==> src/rtl/cdc_hs_pkg.sv <==
// Shared types and sizing helpers for the req/ack clock-domain-crossing source controller.
package cdc_hs_pkg;

  typedef enum logic [1:0] {
    IDLE = 2'd0,
    REQ  = 2'd1,
    REL  = 2'd2
  } state_e;

  localparam int CNT_W = 16;

  // Phase counter must be able to hold TIMEOUT_CYC itself (saturation value).
  function automatic int phase_cnt_w(input int timeout_cyc);
    return $clog2(timeout_cyc + 1);
  endfunction

endpackage

==> src/rtl/cdc_hs_src_ctrl_if.sv <==
// Upstream word port plus the crossing req/ack/data bus of the handshake source.
interface cdc_hs_src_ctrl_if #(
  parameter int DATA_W = 8
);
  // Upstream valid/ready: a word transfers on a rising clk edge where i_valid && o_ready;
  // o_ready never depends on i_valid, and i_data need only be stable while i_valid is high.
  logic [DATA_W-1:0] i_data;
  logic              i_valid;
  logic              o_ready;
  logic              o_xfer_req;
  logic [DATA_W-1:0] o_xfer_data;
  logic              i_xfer_ack;

  modport master (
    output i_data, i_valid, i_xfer_ack,
    input  o_ready, o_xfer_req, o_xfer_data
  );

  modport slave (
    input  i_data, i_valid, i_xfer_ack,
    output o_ready, o_xfer_req, o_xfer_data
  );
endinterface

==> src/rtl/cdc_sync_srst.sv <==
// Single-bit multi-flop synchronizer with synchronous active-high reset.
module cdc_sync_srst #(
  parameter int STAGES = 2
) (
  input  logic clk,
  input  logic rst,
  input  logic i_d,
  output logic o_q
);

  (* ASYNC_REG = "TRUE" *) logic [STAGES-1:0] r_chain;

  always_ff @(posedge clk) begin
    if (rst) begin
      r_chain <= '0;
    end else begin
      r_chain <= {r_chain[STAGES-2:0], i_d};
    end
  end

  assign o_q = r_chain[STAGES-1];

endmodule

==> src/rtl/cdc_hs_src_ctrl.sv <==
// Source side of a 4-phase req/ack word crossing: holds the word, sequences req,
// synchronizes ack, counts completed transfers and flags stalled handshake phases.
module cdc_hs_src_ctrl
  import cdc_hs_pkg::*;
#(
  parameter int DATA_W      = 8,
  parameter int SYNC_STAGES = 2,
  parameter int TIMEOUT_CYC = 255
) (
  input  logic                clk,
  input  logic                rst,
  cdc_hs_src_ctrl_if.slave    bus,
  input  logic                i_clr_err,
  output logic                o_busy,
  output logic                o_timeout,
  output logic [CNT_W-1:0]    o_xfer_cnt,
  output state_e              o_state
);

  localparam int PW = phase_cnt_w(TIMEOUT_CYC);
  localparam logic [PW-1:0] C_PHASE_MAX  = PW'(TIMEOUT_CYC);
  localparam logic [PW-1:0] C_PHASE_TRIP = PW'(TIMEOUT_CYC - 1);

  state_e              r_state;
  state_e              w_state_nxt;
  logic                w_ack_s;
  logic                r_xfer_req;
  logic [DATA_W-1:0]   r_xfer_data;
  logic [PW-1:0]       r_phase_cnt;
  logic                r_timeout;
  logic [CNT_W-1:0]    r_xfer_cnt;

  logic                w_ready;
  logic                w_busy;
  logic                w_load;
  logic                w_req_done;
  logic                w_rel_done;
  logic                w_waiting;

  cdc_sync_srst #(.STAGES(SYNC_STAGES)) u_ack_sync (
    .clk (clk),
    .rst (rst),
    .i_d (bus.i_xfer_ack),
    .o_q (w_ack_s)
  );

  always_ff @(posedge clk) begin
    if (rst) begin
      r_state <= IDLE;
    end else begin
      r_state <= w_state_nxt;
    end
  end

  always_comb begin
    w_state_nxt = r_state;
    case (r_state)
      IDLE:    if (bus.i_valid && !w_ack_s) w_state_nxt = REQ;
      REQ:     if (w_ack_s)                 w_state_nxt = REL;
      REL:     if (!w_ack_s)                w_state_nxt = IDLE;
      default:                              w_state_nxt = IDLE;
    endcase
  end

  // A stale high ack left over from a source-only reset keeps IDLE from accepting.
  always_comb begin
    w_ready    = (r_state == IDLE) && !w_ack_s;
    w_busy     = (r_state != IDLE);
    w_load     = w_ready && bus.i_valid;
    w_req_done = (r_state == REQ) && w_ack_s;
    w_rel_done = (r_state == REL) && !w_ack_s;
    w_waiting  = ((r_state == REQ) && !w_ack_s) || ((r_state == REL) && w_ack_s);
  end

  always_ff @(posedge clk) begin
    if (rst) begin
      r_xfer_req  <= 1'b0;
      r_xfer_data <= '0;
    end else if (w_load) begin
      r_xfer_req  <= 1'b1;
      r_xfer_data <= bus.i_data;
    end else if (w_req_done) begin
      r_xfer_req  <= 1'b0;
    end
  end

  always_ff @(posedge clk) begin
    if (rst) begin
      r_phase_cnt <= '0;
    end else if (w_load || w_req_done) begin
      r_phase_cnt <= '0;
    end else if (w_busy && (r_phase_cnt != C_PHASE_MAX)) begin
      r_phase_cnt <= r_phase_cnt + 1'b1;
    end
  end

  // Set has priority over a coincident clear so a fresh stall is never lost.
  always_ff @(posedge clk) begin
    if (rst) begin
      r_timeout <= 1'b0;
    end else if (w_waiting && (r_phase_cnt == C_PHASE_TRIP)) begin
      r_timeout <= 1'b1;
    end else if (i_clr_err) begin
      r_timeout <= 1'b0;
    end
  end

  always_ff @(posedge clk) begin
    if (rst) begin
      r_xfer_cnt <= '0;
    end else if (w_rel_done) begin
      r_xfer_cnt <= r_xfer_cnt + 1'b1;
    end
  end

  assign bus.o_ready     = w_ready;
  assign bus.o_xfer_req  = r_xfer_req;
  assign bus.o_xfer_data = r_xfer_data;
  assign o_busy          = w_busy;
  assign o_timeout       = r_timeout;
  assign o_xfer_cnt      = r_xfer_cnt;
  assign o_state         = r_state;

endmodule

==> src/flat_wrapper.sv <==
// flat-port wrapper written by rule: the top's interface ports become plain ports
module cdc_hs_src_ctrl_flat import cdc_hs_pkg::*;
#(
  parameter int DATA_W      = 8,
  parameter int SYNC_STAGES = 2,
  parameter int TIMEOUT_CYC = 255
)
  (clk, rst, i_clr_err, o_busy, o_timeout, o_xfer_cnt, o_state, bus_i_data, bus_i_valid, bus_i_xfer_ack, bus_o_ready, bus_o_xfer_req, bus_o_xfer_data);
  cdc_hs_src_ctrl_if #(.DATA_W(DATA_W)) bus_i ();
  input  logic clk;
  input  logic rst;
  input  logic i_clr_err;
  output logic o_busy;
  output logic o_timeout;
  output logic [CNT_W-1:0] o_xfer_cnt;
  output state_e o_state;
  input wire logic [$bits(bus_i.i_data)-1:0] bus_i_data;
  input wire logic [$bits(bus_i.i_valid)-1:0] bus_i_valid;
  input wire logic [$bits(bus_i.i_xfer_ack)-1:0] bus_i_xfer_ack;
  output wire logic [$bits(bus_i.o_ready)-1:0] bus_o_ready;
  output wire logic [$bits(bus_i.o_xfer_req)-1:0] bus_o_xfer_req;
  output wire logic [$bits(bus_i.o_xfer_data)-1:0] bus_o_xfer_data;
  assign bus_i.i_data = bus_i_data;
  assign bus_i.i_valid = bus_i_valid;
  assign bus_i.i_xfer_ack = bus_i_xfer_ack;
  assign bus_o_ready = bus_i.o_ready;
  assign bus_o_xfer_req = bus_i.o_xfer_req;
  assign bus_o_xfer_data = bus_i.o_xfer_data;
  cdc_hs_src_ctrl #(.DATA_W(DATA_W), .SYNC_STAGES(SYNC_STAGES), .TIMEOUT_CYC(TIMEOUT_CYC)) u_core (.clk(clk), .rst(rst), .bus(bus_i), .i_clr_err(i_clr_err), .o_busy(o_busy), .o_timeout(o_timeout), .o_xfer_cnt(o_xfer_cnt), .o_state(o_state));
endmodule
==> config.mk <==
export PLATFORM = ihp-sg13g2
export DESIGN_NAME = cdc_hs_src_ctrl_flat
export DESIGN_NICKNAME = d
export VERILOG_FILES = /design/src/rtl/cdc_hs_pkg.sv /design/src/rtl/cdc_hs_src_ctrl_if.sv /design/src/rtl/cdc_sync_srst.sv /design/src/rtl/cdc_hs_src_ctrl.sv /design/src/flat_wrapper.sv
export SDC_FILE = /design/constraint.sdc
export NUM_CORES = 1
export LEC_CHECK = 0
export BUFFER_PORTS_ARGS = -buffer_cell sg13g2_buf_2
export CAP_MARGIN = 20
export CORE_MARGIN = 25
export CORE_UTILIZATION = 45
export DETAILED_ROUTE_END_ITERATION = 6
export PLACE_DENSITY = 0.69
export SLEW_MARGIN = 20
export SYNTH_ARGS = -nofsm -noshare
export SYNTH_HDL_FRONTEND = slang
export SYNTH_SLANG_ARGS = --single-unit
==> constraint.sdc <==
create_clock -name clk -period 2.6 [get_ports clk]
set_input_delay 0.13 -clock clk [delete_from_list [all_inputs] [get_ports clk]]
set_output_delay 0.13 -clock clk [all_outputs]
set_load 0.01 [all_outputs]
# == Word-level counts from Yosys, hierarchy flattened ==
# Cells that the tools add are included.
# totals
n_memories,0
romBits,0
mem_bits_rw,0
out_inout_bits,30
reg_bits,38
inputBits,13
latchBits,0
word_cells,42
# op_classes
n_reduce_logical,18
eq_ne,7
n_mux,8
shifts,0
addsub,2
n_bitwise,0
mul,0
magnitude_cmp,0
n_div,0
# ops
op,count
$add 16x1->16 const B,1
$logic_and 1x1->1,9
$add 8x1->8 const B,1
$eq 8x8->1 const B,1
$ne 8x8->1 const B,1
$mux 2,3
$pmux 2 s3,1
$reduce_bool 2->1,3
$mux 1,4
$ne 2x2->1 const B,2
$reduce_and 3->1,1
$eq 2x1->1 const B,1
$eq 2x2->1 const B,1
$logic_not 2->1,1
$logic_or 1x1->1,2
$ne 2x1->1 const B,1
$reduce_or 2->1,1
$logic_not 1->1,1

# == Depth between registers and ports, before layout ==
# Gate-level depths: netlist of the first run.
# depth
ltp_word,5
mapped_depth,6
depth_no_buf,4

# == By module ==
# From an unflattened synthesis of the first run, not the netlist that was laid out.
# unflattened
cells_unflattened,213
area_unflattened_um2,3523.6
# by_module_without_submodules
mod,instances,area_per_inst_um2,cells_per_inst,seq_area_each_um2
cdc_hs_src_ctrl,1,3400.2,208,1763.6
cdc_sync_srst,1,123.4,5,98.0

# == Worst setup path after synthesis of the first run ==
# No wires, ideal clock.
# synth_timing
kind,reg-to-reg
from,register u_core.r_state[0] (netlist: u_core.o_state[0])
to,register u_core.r_xfer_cnt[15] (netlist: u_core.o_xfer_cnt[15])
arrival_time_ps,982
slack_ps,1496
n_path_buf,1
period_less_slack_ps,1104
setup_ps,122
required_ps,2478
stages_incl_launch_ff,6
path_cell_list,dfrbpq_1 -> nand2b_2 -> or3_1 -> buf_4 -> nor3_1 -> mux2_1
# synth_via
elab_chain_len,2
# synth_lines
item,line_no,source
"start, declared",cdc_hs_src_ctrl.sv:24,state_e r_state;
"start signal, assigned",cdc_hs_src_ctrl.sv:51,r_state <= w_state_nxt;
$eq 2x2->1,cdc_hs_src_ctrl.sv:71,w_rel_done = (r_state == REL) && !w_ack_s;
$logic_and 1x1->1,cdc_hs_src_ctrl.sv:71,
"end signal, assigned",cdc_hs_src_ctrl.sv:112,r_xfer_cnt <= r_xfer_cnt + 1'b1;
"end, declared",cdc_hs_src_ctrl.sv:31,logic [CNT_W-1:0] r_xfer_cnt;
# No other way between the ends.
# A chain may end at the register's enable or synchronous reset.

# == Final worst setup path of the first run ==
# layout_timing
from,register u_core.r_state[0] (netlist: u_core.o_state[0])
to,register u_core.r_xfer_cnt[12] (netlist: u_core.o_xfer_cnt[12])
# Same word-level chain as after synthesis.

==> run_results.csv, run 1 <==
group,metric,value,unit
die,fp.dieW,138,um
die,rows,22,
clock_tree,cts_root_buf,"buf_4",
setup_path,cp_max_fo,8,
cells_and_area,fin_nets,307,
drt,drtIter0Drc,84,
synthesis,synth.distinct_cells,28,
placement,placed_area,4070,um2
placement,finalWeightedCongestion,0.479,
setup_path,cp.arrival,1.31,ns
placement,place_hpwl,4.78,mm
power,p_leak,202,nW
hold_path,whs_path_depth,2,
timing,clock.fmax,834,MHz
synthesis,syn_inst,203,
timing,setup_viol_count_final,0,
timing,worstMarginPinSlew,0.318,ns
timing,timing.slew.headroom,0.873,
timing,drv_slew,0,
synthesis,synth_common_cells,"dfrbpq_1 (38), nor2_1 (29), nand2_1 (22)",
die,start_util,0.479,
synthesis,seq_area_frac_synth,0.538,
cells_and_area,fin_cells,294,
drt,final_antenna_net_count,0,
clock_tree,cts_made_buffers,9,
hold_path,whs_endpoint,"u_core.o_timeout",
synthesis,synth_ff_type,"dfrbpq_1",
synthesis,synth_warnings,1,
clock_tree,clk_pin_slew,0.04,ns
clock_tree,ctsResizeCount,0,
grt,grt_pass1_wl,9.32,mm
power,vdd_ir_drop_max,0.00322,V
grt,grt_overflow,0,
timing,fin_crit,1.20,ns
die,ios,43,
status,status,"finished, final reports clean",
synthesis,ys_seq_elements,38,
setup_path,worst_r2r_endpoint,"u_core.o_xfer_cnt[12]",
clock_tree,ctsHoldBuffers,0,
setup_path,r2r_cells,5,
die,taps,0,
synthesis,avgSynthCellArea,17.1,um2
grt,first_global_vias,1489,
timing,fin_worst_skew,0.00489,ns
drt,drt-pass1-iter-count,4,
cells_and_area,area_growth_syn_to_layout,21.8,%
timing,rsz0062_at_grt,"no",
timing,finalCritPeriodShare,0.461,
clock_tree,htreeDepth,3,
timing,setup_tns,0,ns
cells_and_area,final_cell_area,4210,um2
synthesis,synth_area,3460,um2
placement,placedCellCount,283,
grt,grt_usage,0.0444,
drt,drt-total-wl,6.14,mm
clock_tree,clock-sinks,38,
setup_path,cp.required,2.71,ns
drt,drc,0,
drt,routedWlPerCell,20.9,um
clock_tree,clk_latency,0.22,ns
drt,drt-vias-per-instance,5.02,
synthesis,yosys.area.top_type,"dfrbpq_1",
cells_and_area,diodes,0,
power,power.density,268,nW/um2
setup_path,worstSetupPathType,"reg -> reg",
timing,fanout_violations,0,
placement,io_buffers,42,
grt,grt_antenna_before_repair,0,
die,fp.coreArea,7220,um2
synthesis,yosysMostFrequentCell,"dfrbpq_1",
grt,grt_max_degree,9,
synthesis,synth_top_area_share,0.538,
hold_path,hold_path_class,"in -> reg",
setup_path,cp-start-kind,"flip-flop",
timing,hold_viol_final,0,
cells_and_area,fillers,407,
die,die_area,19000,um2
cells_and_area,drive_above_1_share,0.190,
clock_tree,cts_buffer_depth,2,
clock_tree,cts_setup_buffers,0,
die,die_h,138,um
run,maxCapViolations,0,
drt,via_count,1477,
clock_tree,cts_tree,"built",
setup_path,rrSetupSlack,1.40,ns
setup_path,crit_path_end_kind,"flip-flop",
hold_path,hold_start,"rst",
synthesis,yosys-top-cells-area,"dfrbpq_1 (54%), nor2_1 (6.1%), nand2_1 (4.6%), a21oi_1 (4.2%), mux2_1 (3.7%)",
power,total_power,1.13,mW
setup_path,r2r_start,"u_core.o_state[0]",
-- routing by layer --
layer   vias to the layer above  wire [um]  GRT usage
Metal4                        0         25          0
Metal5                        -          0          0
Metal2                      617       3660      0.118
Metal1                      852          -          -
Metal3                        8       2450     0.0652
-- final cells by class --
class                      count  area (um2)  area share
sequential                    38        1860       0.442
tie                           38         276      0.0654
clock inverter                 2        10.9     0.00258
timing repair buffer          52         454       0.108
multi-input combinational    147        1440       0.341
inverter                       8        43.5      0.0103
clock buffer                   9         131      0.0310
-- power breakdown --
group | internal, mW | total, mW | switching (mW)
logic | 0.0239 | 0.0604 | 0.0365
registers | 0.805 | 0.809 | 0.00411
clock network | 0.129 | 0.261 | 0.132
-- worst max-delay path by stage --
stage	from	to	cells past startpoint
floorplan	u_core.o_state[0]	u_core.o_xfer_cnt[15]	5
finish	u_core.o_state[0]	u_core.o_xfer_cnt[12]	5
CTS	u_core.o_state[0]	u_core.o_xfer_cnt[12]	5
detailed placement	u_core.o_state[0]	u_core.o_xfer_cnt[12]	5
global placement	u_core.o_xfer_cnt[1]	u_core.o_xfer_cnt[12]	4
global route	u_core.o_xfer_cnt[2]	u_core.o_xfer_cnt[12]	4
-- layout by cell type, fill, tap and decap left out, drive strengths merged, types with 3 or more instances in the layout --
cell	netlist	routed
a21oi	16	16
and2	3	3
and3	3	3
buf	9	61
dfrbpq	38	38
inv	8	10
mux2	7	7
nand2	22	22
nand2b	6	6
nand3	3	3
nand4	5	5
nor2	29	29
nor2b	13	13
nor3	14	14
nor4	4	4
o21ai	5	5
tiehi	1	38
xnor2	8	8
-- logic make-up after synthesis --
kind of cell,synth area share
XOR/XNOR,0.0335
multiplexers,0.0367
flip-flops,0.538
buffers and inverters,0.0445
AO/OA/AOI/OAI,0.0587
AND/OR/NAND/NOR,0.287
other,0.00210
-- registers in the layout, indices dropped and copies added (netlist names) --
| register | count |
|---|---|
| u_core.o_xfer_cnt | 16 |
| u_core.bus.o_xfer_req | 1 |
| u_core.u_ack_sync.r_chain | 2 |
| u_core.bus.o_xfer_data | 8 |
| u_core.o_state | 2 |
| u_core.r_phase_cnt | 8 |
| u_core.o_timeout | 1 |
-- worst max-delay path, cell delays in order, from the launching register on --
cell	delay, ns
dfrbpq_1	0.19
buf_1	0.13
nand2b_2	0.17
or3_1	0.24
nor3_1	0.16
mux2_1	0.19
-- metrics by stage --
step	worst slack, ns	util	hold slack (ns)
2_1_floorplan	1.50	-	0.220
3_3_place_gp	1.43	0.564	0.254
5_1_grt	1.31	0.583	0.0191
4_1_cts	1.39	0.583	0.0310
6_report	1.40	0.583	0.0405
3_5_place_dp	1.41	0.564	0.261
Note: power is estimated with default switching activity, not from simulation.
==> inputs of run 2 (changes only) <==
ABC_AREA = 1   (was unset)
PLACE_DENSITY = 0.72   (was 0.69)
clock period = 1 ns   (was 2.6 ns; I/O delays follow)
==> run_results.csv, run 2 <==
group,metric,value,unit
synthesis,ys_seq_elements,38,
cells_and_area,drive_above_1_share,0.332,
timing,fin_crit,1.28,ns
setup_path,r2r_start,"u_core.o_state[1]",
synthesis,synth_ff_type,"dfrbpq_1",
placement,place_hpwl,4.78,mm
synthesis,yosys-top-cells-area,"dfrbpq_1 (59%), nor2_1 (7.4%), nor3_1 (7.2%), inv_1 (5.2%), nand2_1 (3.9%)",
timing,setup_tns,-1.75,ns
clock_tree,cts_root_buf,"buf_4",
die,die_h,133,um
power,share_seq_of_total_power,0.685,
power,p_leak,146,nW
drt,routedWlPerCell,19.3,um
die,rows,21,
timing,rsz0062_at_grt,"yes",
drt,wl_metal4,73,um
drt,drt-pass1-iter-count,4,
timing,fin_hold_ws,0.0274,ns
timing,finalCritPeriodShare,1.28,
timing,drv_slew,0,
grt,grt_usage,0.0504,
synthesis,yosysMostFrequentCell,"dfrbpq_1",
drt,drtIter0Drc,59,
grt,first_global_vias,1602,
drt,via_count,1580,
clock_tree,clk_pin_slew,0.04,ns
placement,finalWeightedCongestion,0.493,
synthesis,synth_area,3140,um2
power,power.density,688,nW/um2
power,vdd_ir_drop_max,0.00698,V
grt,grt_max_degree,9,
run,maxCapViolations,0,
setup_path,crit_path_start,"u_core.o_state[1]",
timing,setup_viol_count_final,20,
die,die_area,17800,um2
drt,final_antenna_net_count,0,
die,ios,43,
clock_tree,clock-sinks,38,
clock_tree,htreeDepth,3,
cells_and_area,area_growth_syn_to_layout,43.4,%
cells_and_area,fillers,369,
setup_path,rrSetupSlack,-0.28,ns
grt,grt_overflow,0,
drt,highest_layer,"Metal4",
setup_path,cp_max_fo,3,
cells_and_area,fin_nets,342,
drt,route.metal3.wl,2.61,mm
synthesis,synth_top_area_share,0.593,
synthesis,avgSynthCellArea,16.0,um2
timing,worst_slack,-0.276,ns
synthesis,seq_area_frac_synth,0.593,
drt,drc,0,
cells_and_area,layout_commonest_cell,"buf_2",
synthesis,yosys.area.top_type,"dfrbpq_1",
synthesis,syn_inst,196,
grt,grt_pass1_wl,9.82,mm
status,violations,"negative setup slack",
cells_and_area,diodes,0,
hold_path,hold_start,"bus_i_data[1]",
setup_path,cp.arrival,1.38,ns
clock_tree,clk_latency,0.23,ns
synthesis,synth_common_cells,"dfrbpq_1 (38), nor2_1 (32), inv_1 (30)",
die,taps,0,
power,p_clk_frac,0.243,
drt,wl_metal2,3.77,mm
clock_tree,cts_buffer_depth,2,
power,power_switching,0.501,mW
synthesis,synth_warnings,1,
cells_and_area,utilization,0.683,
timing,hold_viol_final,0,
timing,fin_worst_skew,0.00450,ns
cells_and_area,largest_reg_flops,16,
drt,drt-vias-per-instance,4.73,
placement,place_ws,-0.304,ns
cells_and_area,layout_common_cells,"buf_2 (52), buf_1 (39), tiehi (38), dfrbpq_1 (33), inv_1 (27)",
setup_path,worstSetupPathType,"reg -> reg",
synthesis,synth.distinct_cells,20,
drt,drt-total-wl,6.45,mm
die,fp.coreArea,6590,um2
setup_path,cp-start-kind,"flip-flop",
power,p_comb_frac,0.072,
timing,worstMarginPinSlew,0.150,ns
timing,fanout_violations,0,
die,start_util,0.476,
grt,grt_antenna_before_repair,0,
power,swShare,0.162,
hold_path,hold_path_class,"in -> reg",
timing,timing.slew.headroom,0.940,
power,internal_power,2.59,mW
status,status,"complete, but fails checks",
timing,clock.fmax,784,MHz
setup_path,cp.required,1.11,ns
clock_tree,cts_tree,"built",
clock_tree,cts_made_buffers,9,
placement,io_buffers,42,
setup_path,crit_path_end_kind,"flip-flop",
die,fp.dieW,133,um
[run 2: cells by family after synthesis]
group | after synthesis | synth area share
AOI/OAI and AO/OA | 23 | 0.0671
buffers and inverters | 36 | 0.0671
other | 1 | 0.00231
DFF | 38 | 0.593
and+or+nand+nor | 98 | 0.270
[run 2: layer usage]
layer,vias to the layer above,GRT usage
Metal1,889,-
Metal3,22,0.0740
Metal4,0,0
Metal2,669,0.135
Metal5,-,0
[run 2: final cells by class]
class | instances | area [um2] | share of cell area
clock buffer | 14 | 167 | 0.0371
clock inverter | 2 | 10.9 | 0.00242
inverter | 31 | 183 | 0.0407
multi-input combinational | 121 | 1190 | 0.264
sequential | 38 | 1870 | 0.416
tie | 38 | 276 | 0.0613
timing repair buffer | 90 | 806 | 0.179
[run 2: stage by stage]
step / power [mW] / cells / area [um2]
6_report: 3.09 / 334 / 4500
2_1_floorplan: 2.23 / 233 / 3430
3_5_place_dp: 2.33 / 309 / 4090
4_1_cts: 3.09 / 329 / 4330
5_1_grt: 3.21 / 334 / 4500
3_3_place_gp: 2.33 / 309 / 4090
[run 2: repair_timing]
action / 4_1_cts / 5_1_grt
setup buffers: 3 / 6
pin swaps: 3 / 2
endpoints found under the setup margin: 26 / 27
hold buffers: 1 / 0
resized for setup: 6 / 32
endpoints found under the hold margin: 1 / 0
[run 2: critical path: stages, from the launching register on]
cell and delay (ns):
dfrbpq_2 0.20, inv_4 0.03, nor3_2 0.08, nand4_1 0.16, nor3_2 0.11, nand4_1 0.11, buf_2 0.11, nor3_2 0.10
nand3_1 0.13, nand2b_2 0.05, nor2b_2 0.09
[run 2: power groups by stage]
stage | combinational, mW | sequential (mW) | clock [mW]
after floorplan | 0.0801 | 2.15 | 0
after global placement | 0.186 | 2.14 | 0
after detailed placement | 0.189 | 2.14 | 0
after CTS | 0.195 | 2.12 | 0.774
after global routing | 0.248 | 2.12 | 0.844
final | 0.222 | 2.12 | 0.753
[run 2: path summary, 6_finish.rpt]
check / cells after the start / to
worst max-delay path: 10 / u_core.o_xfer_cnt[15]
worst min-delay path: 3 / u_core.bus.o_xfer_data[1]
worst max register to register: 10 / u_core.o_xfer_cnt[15]
worst min register to register: 1 / u_core.u_ack_sync.r_chain[1]
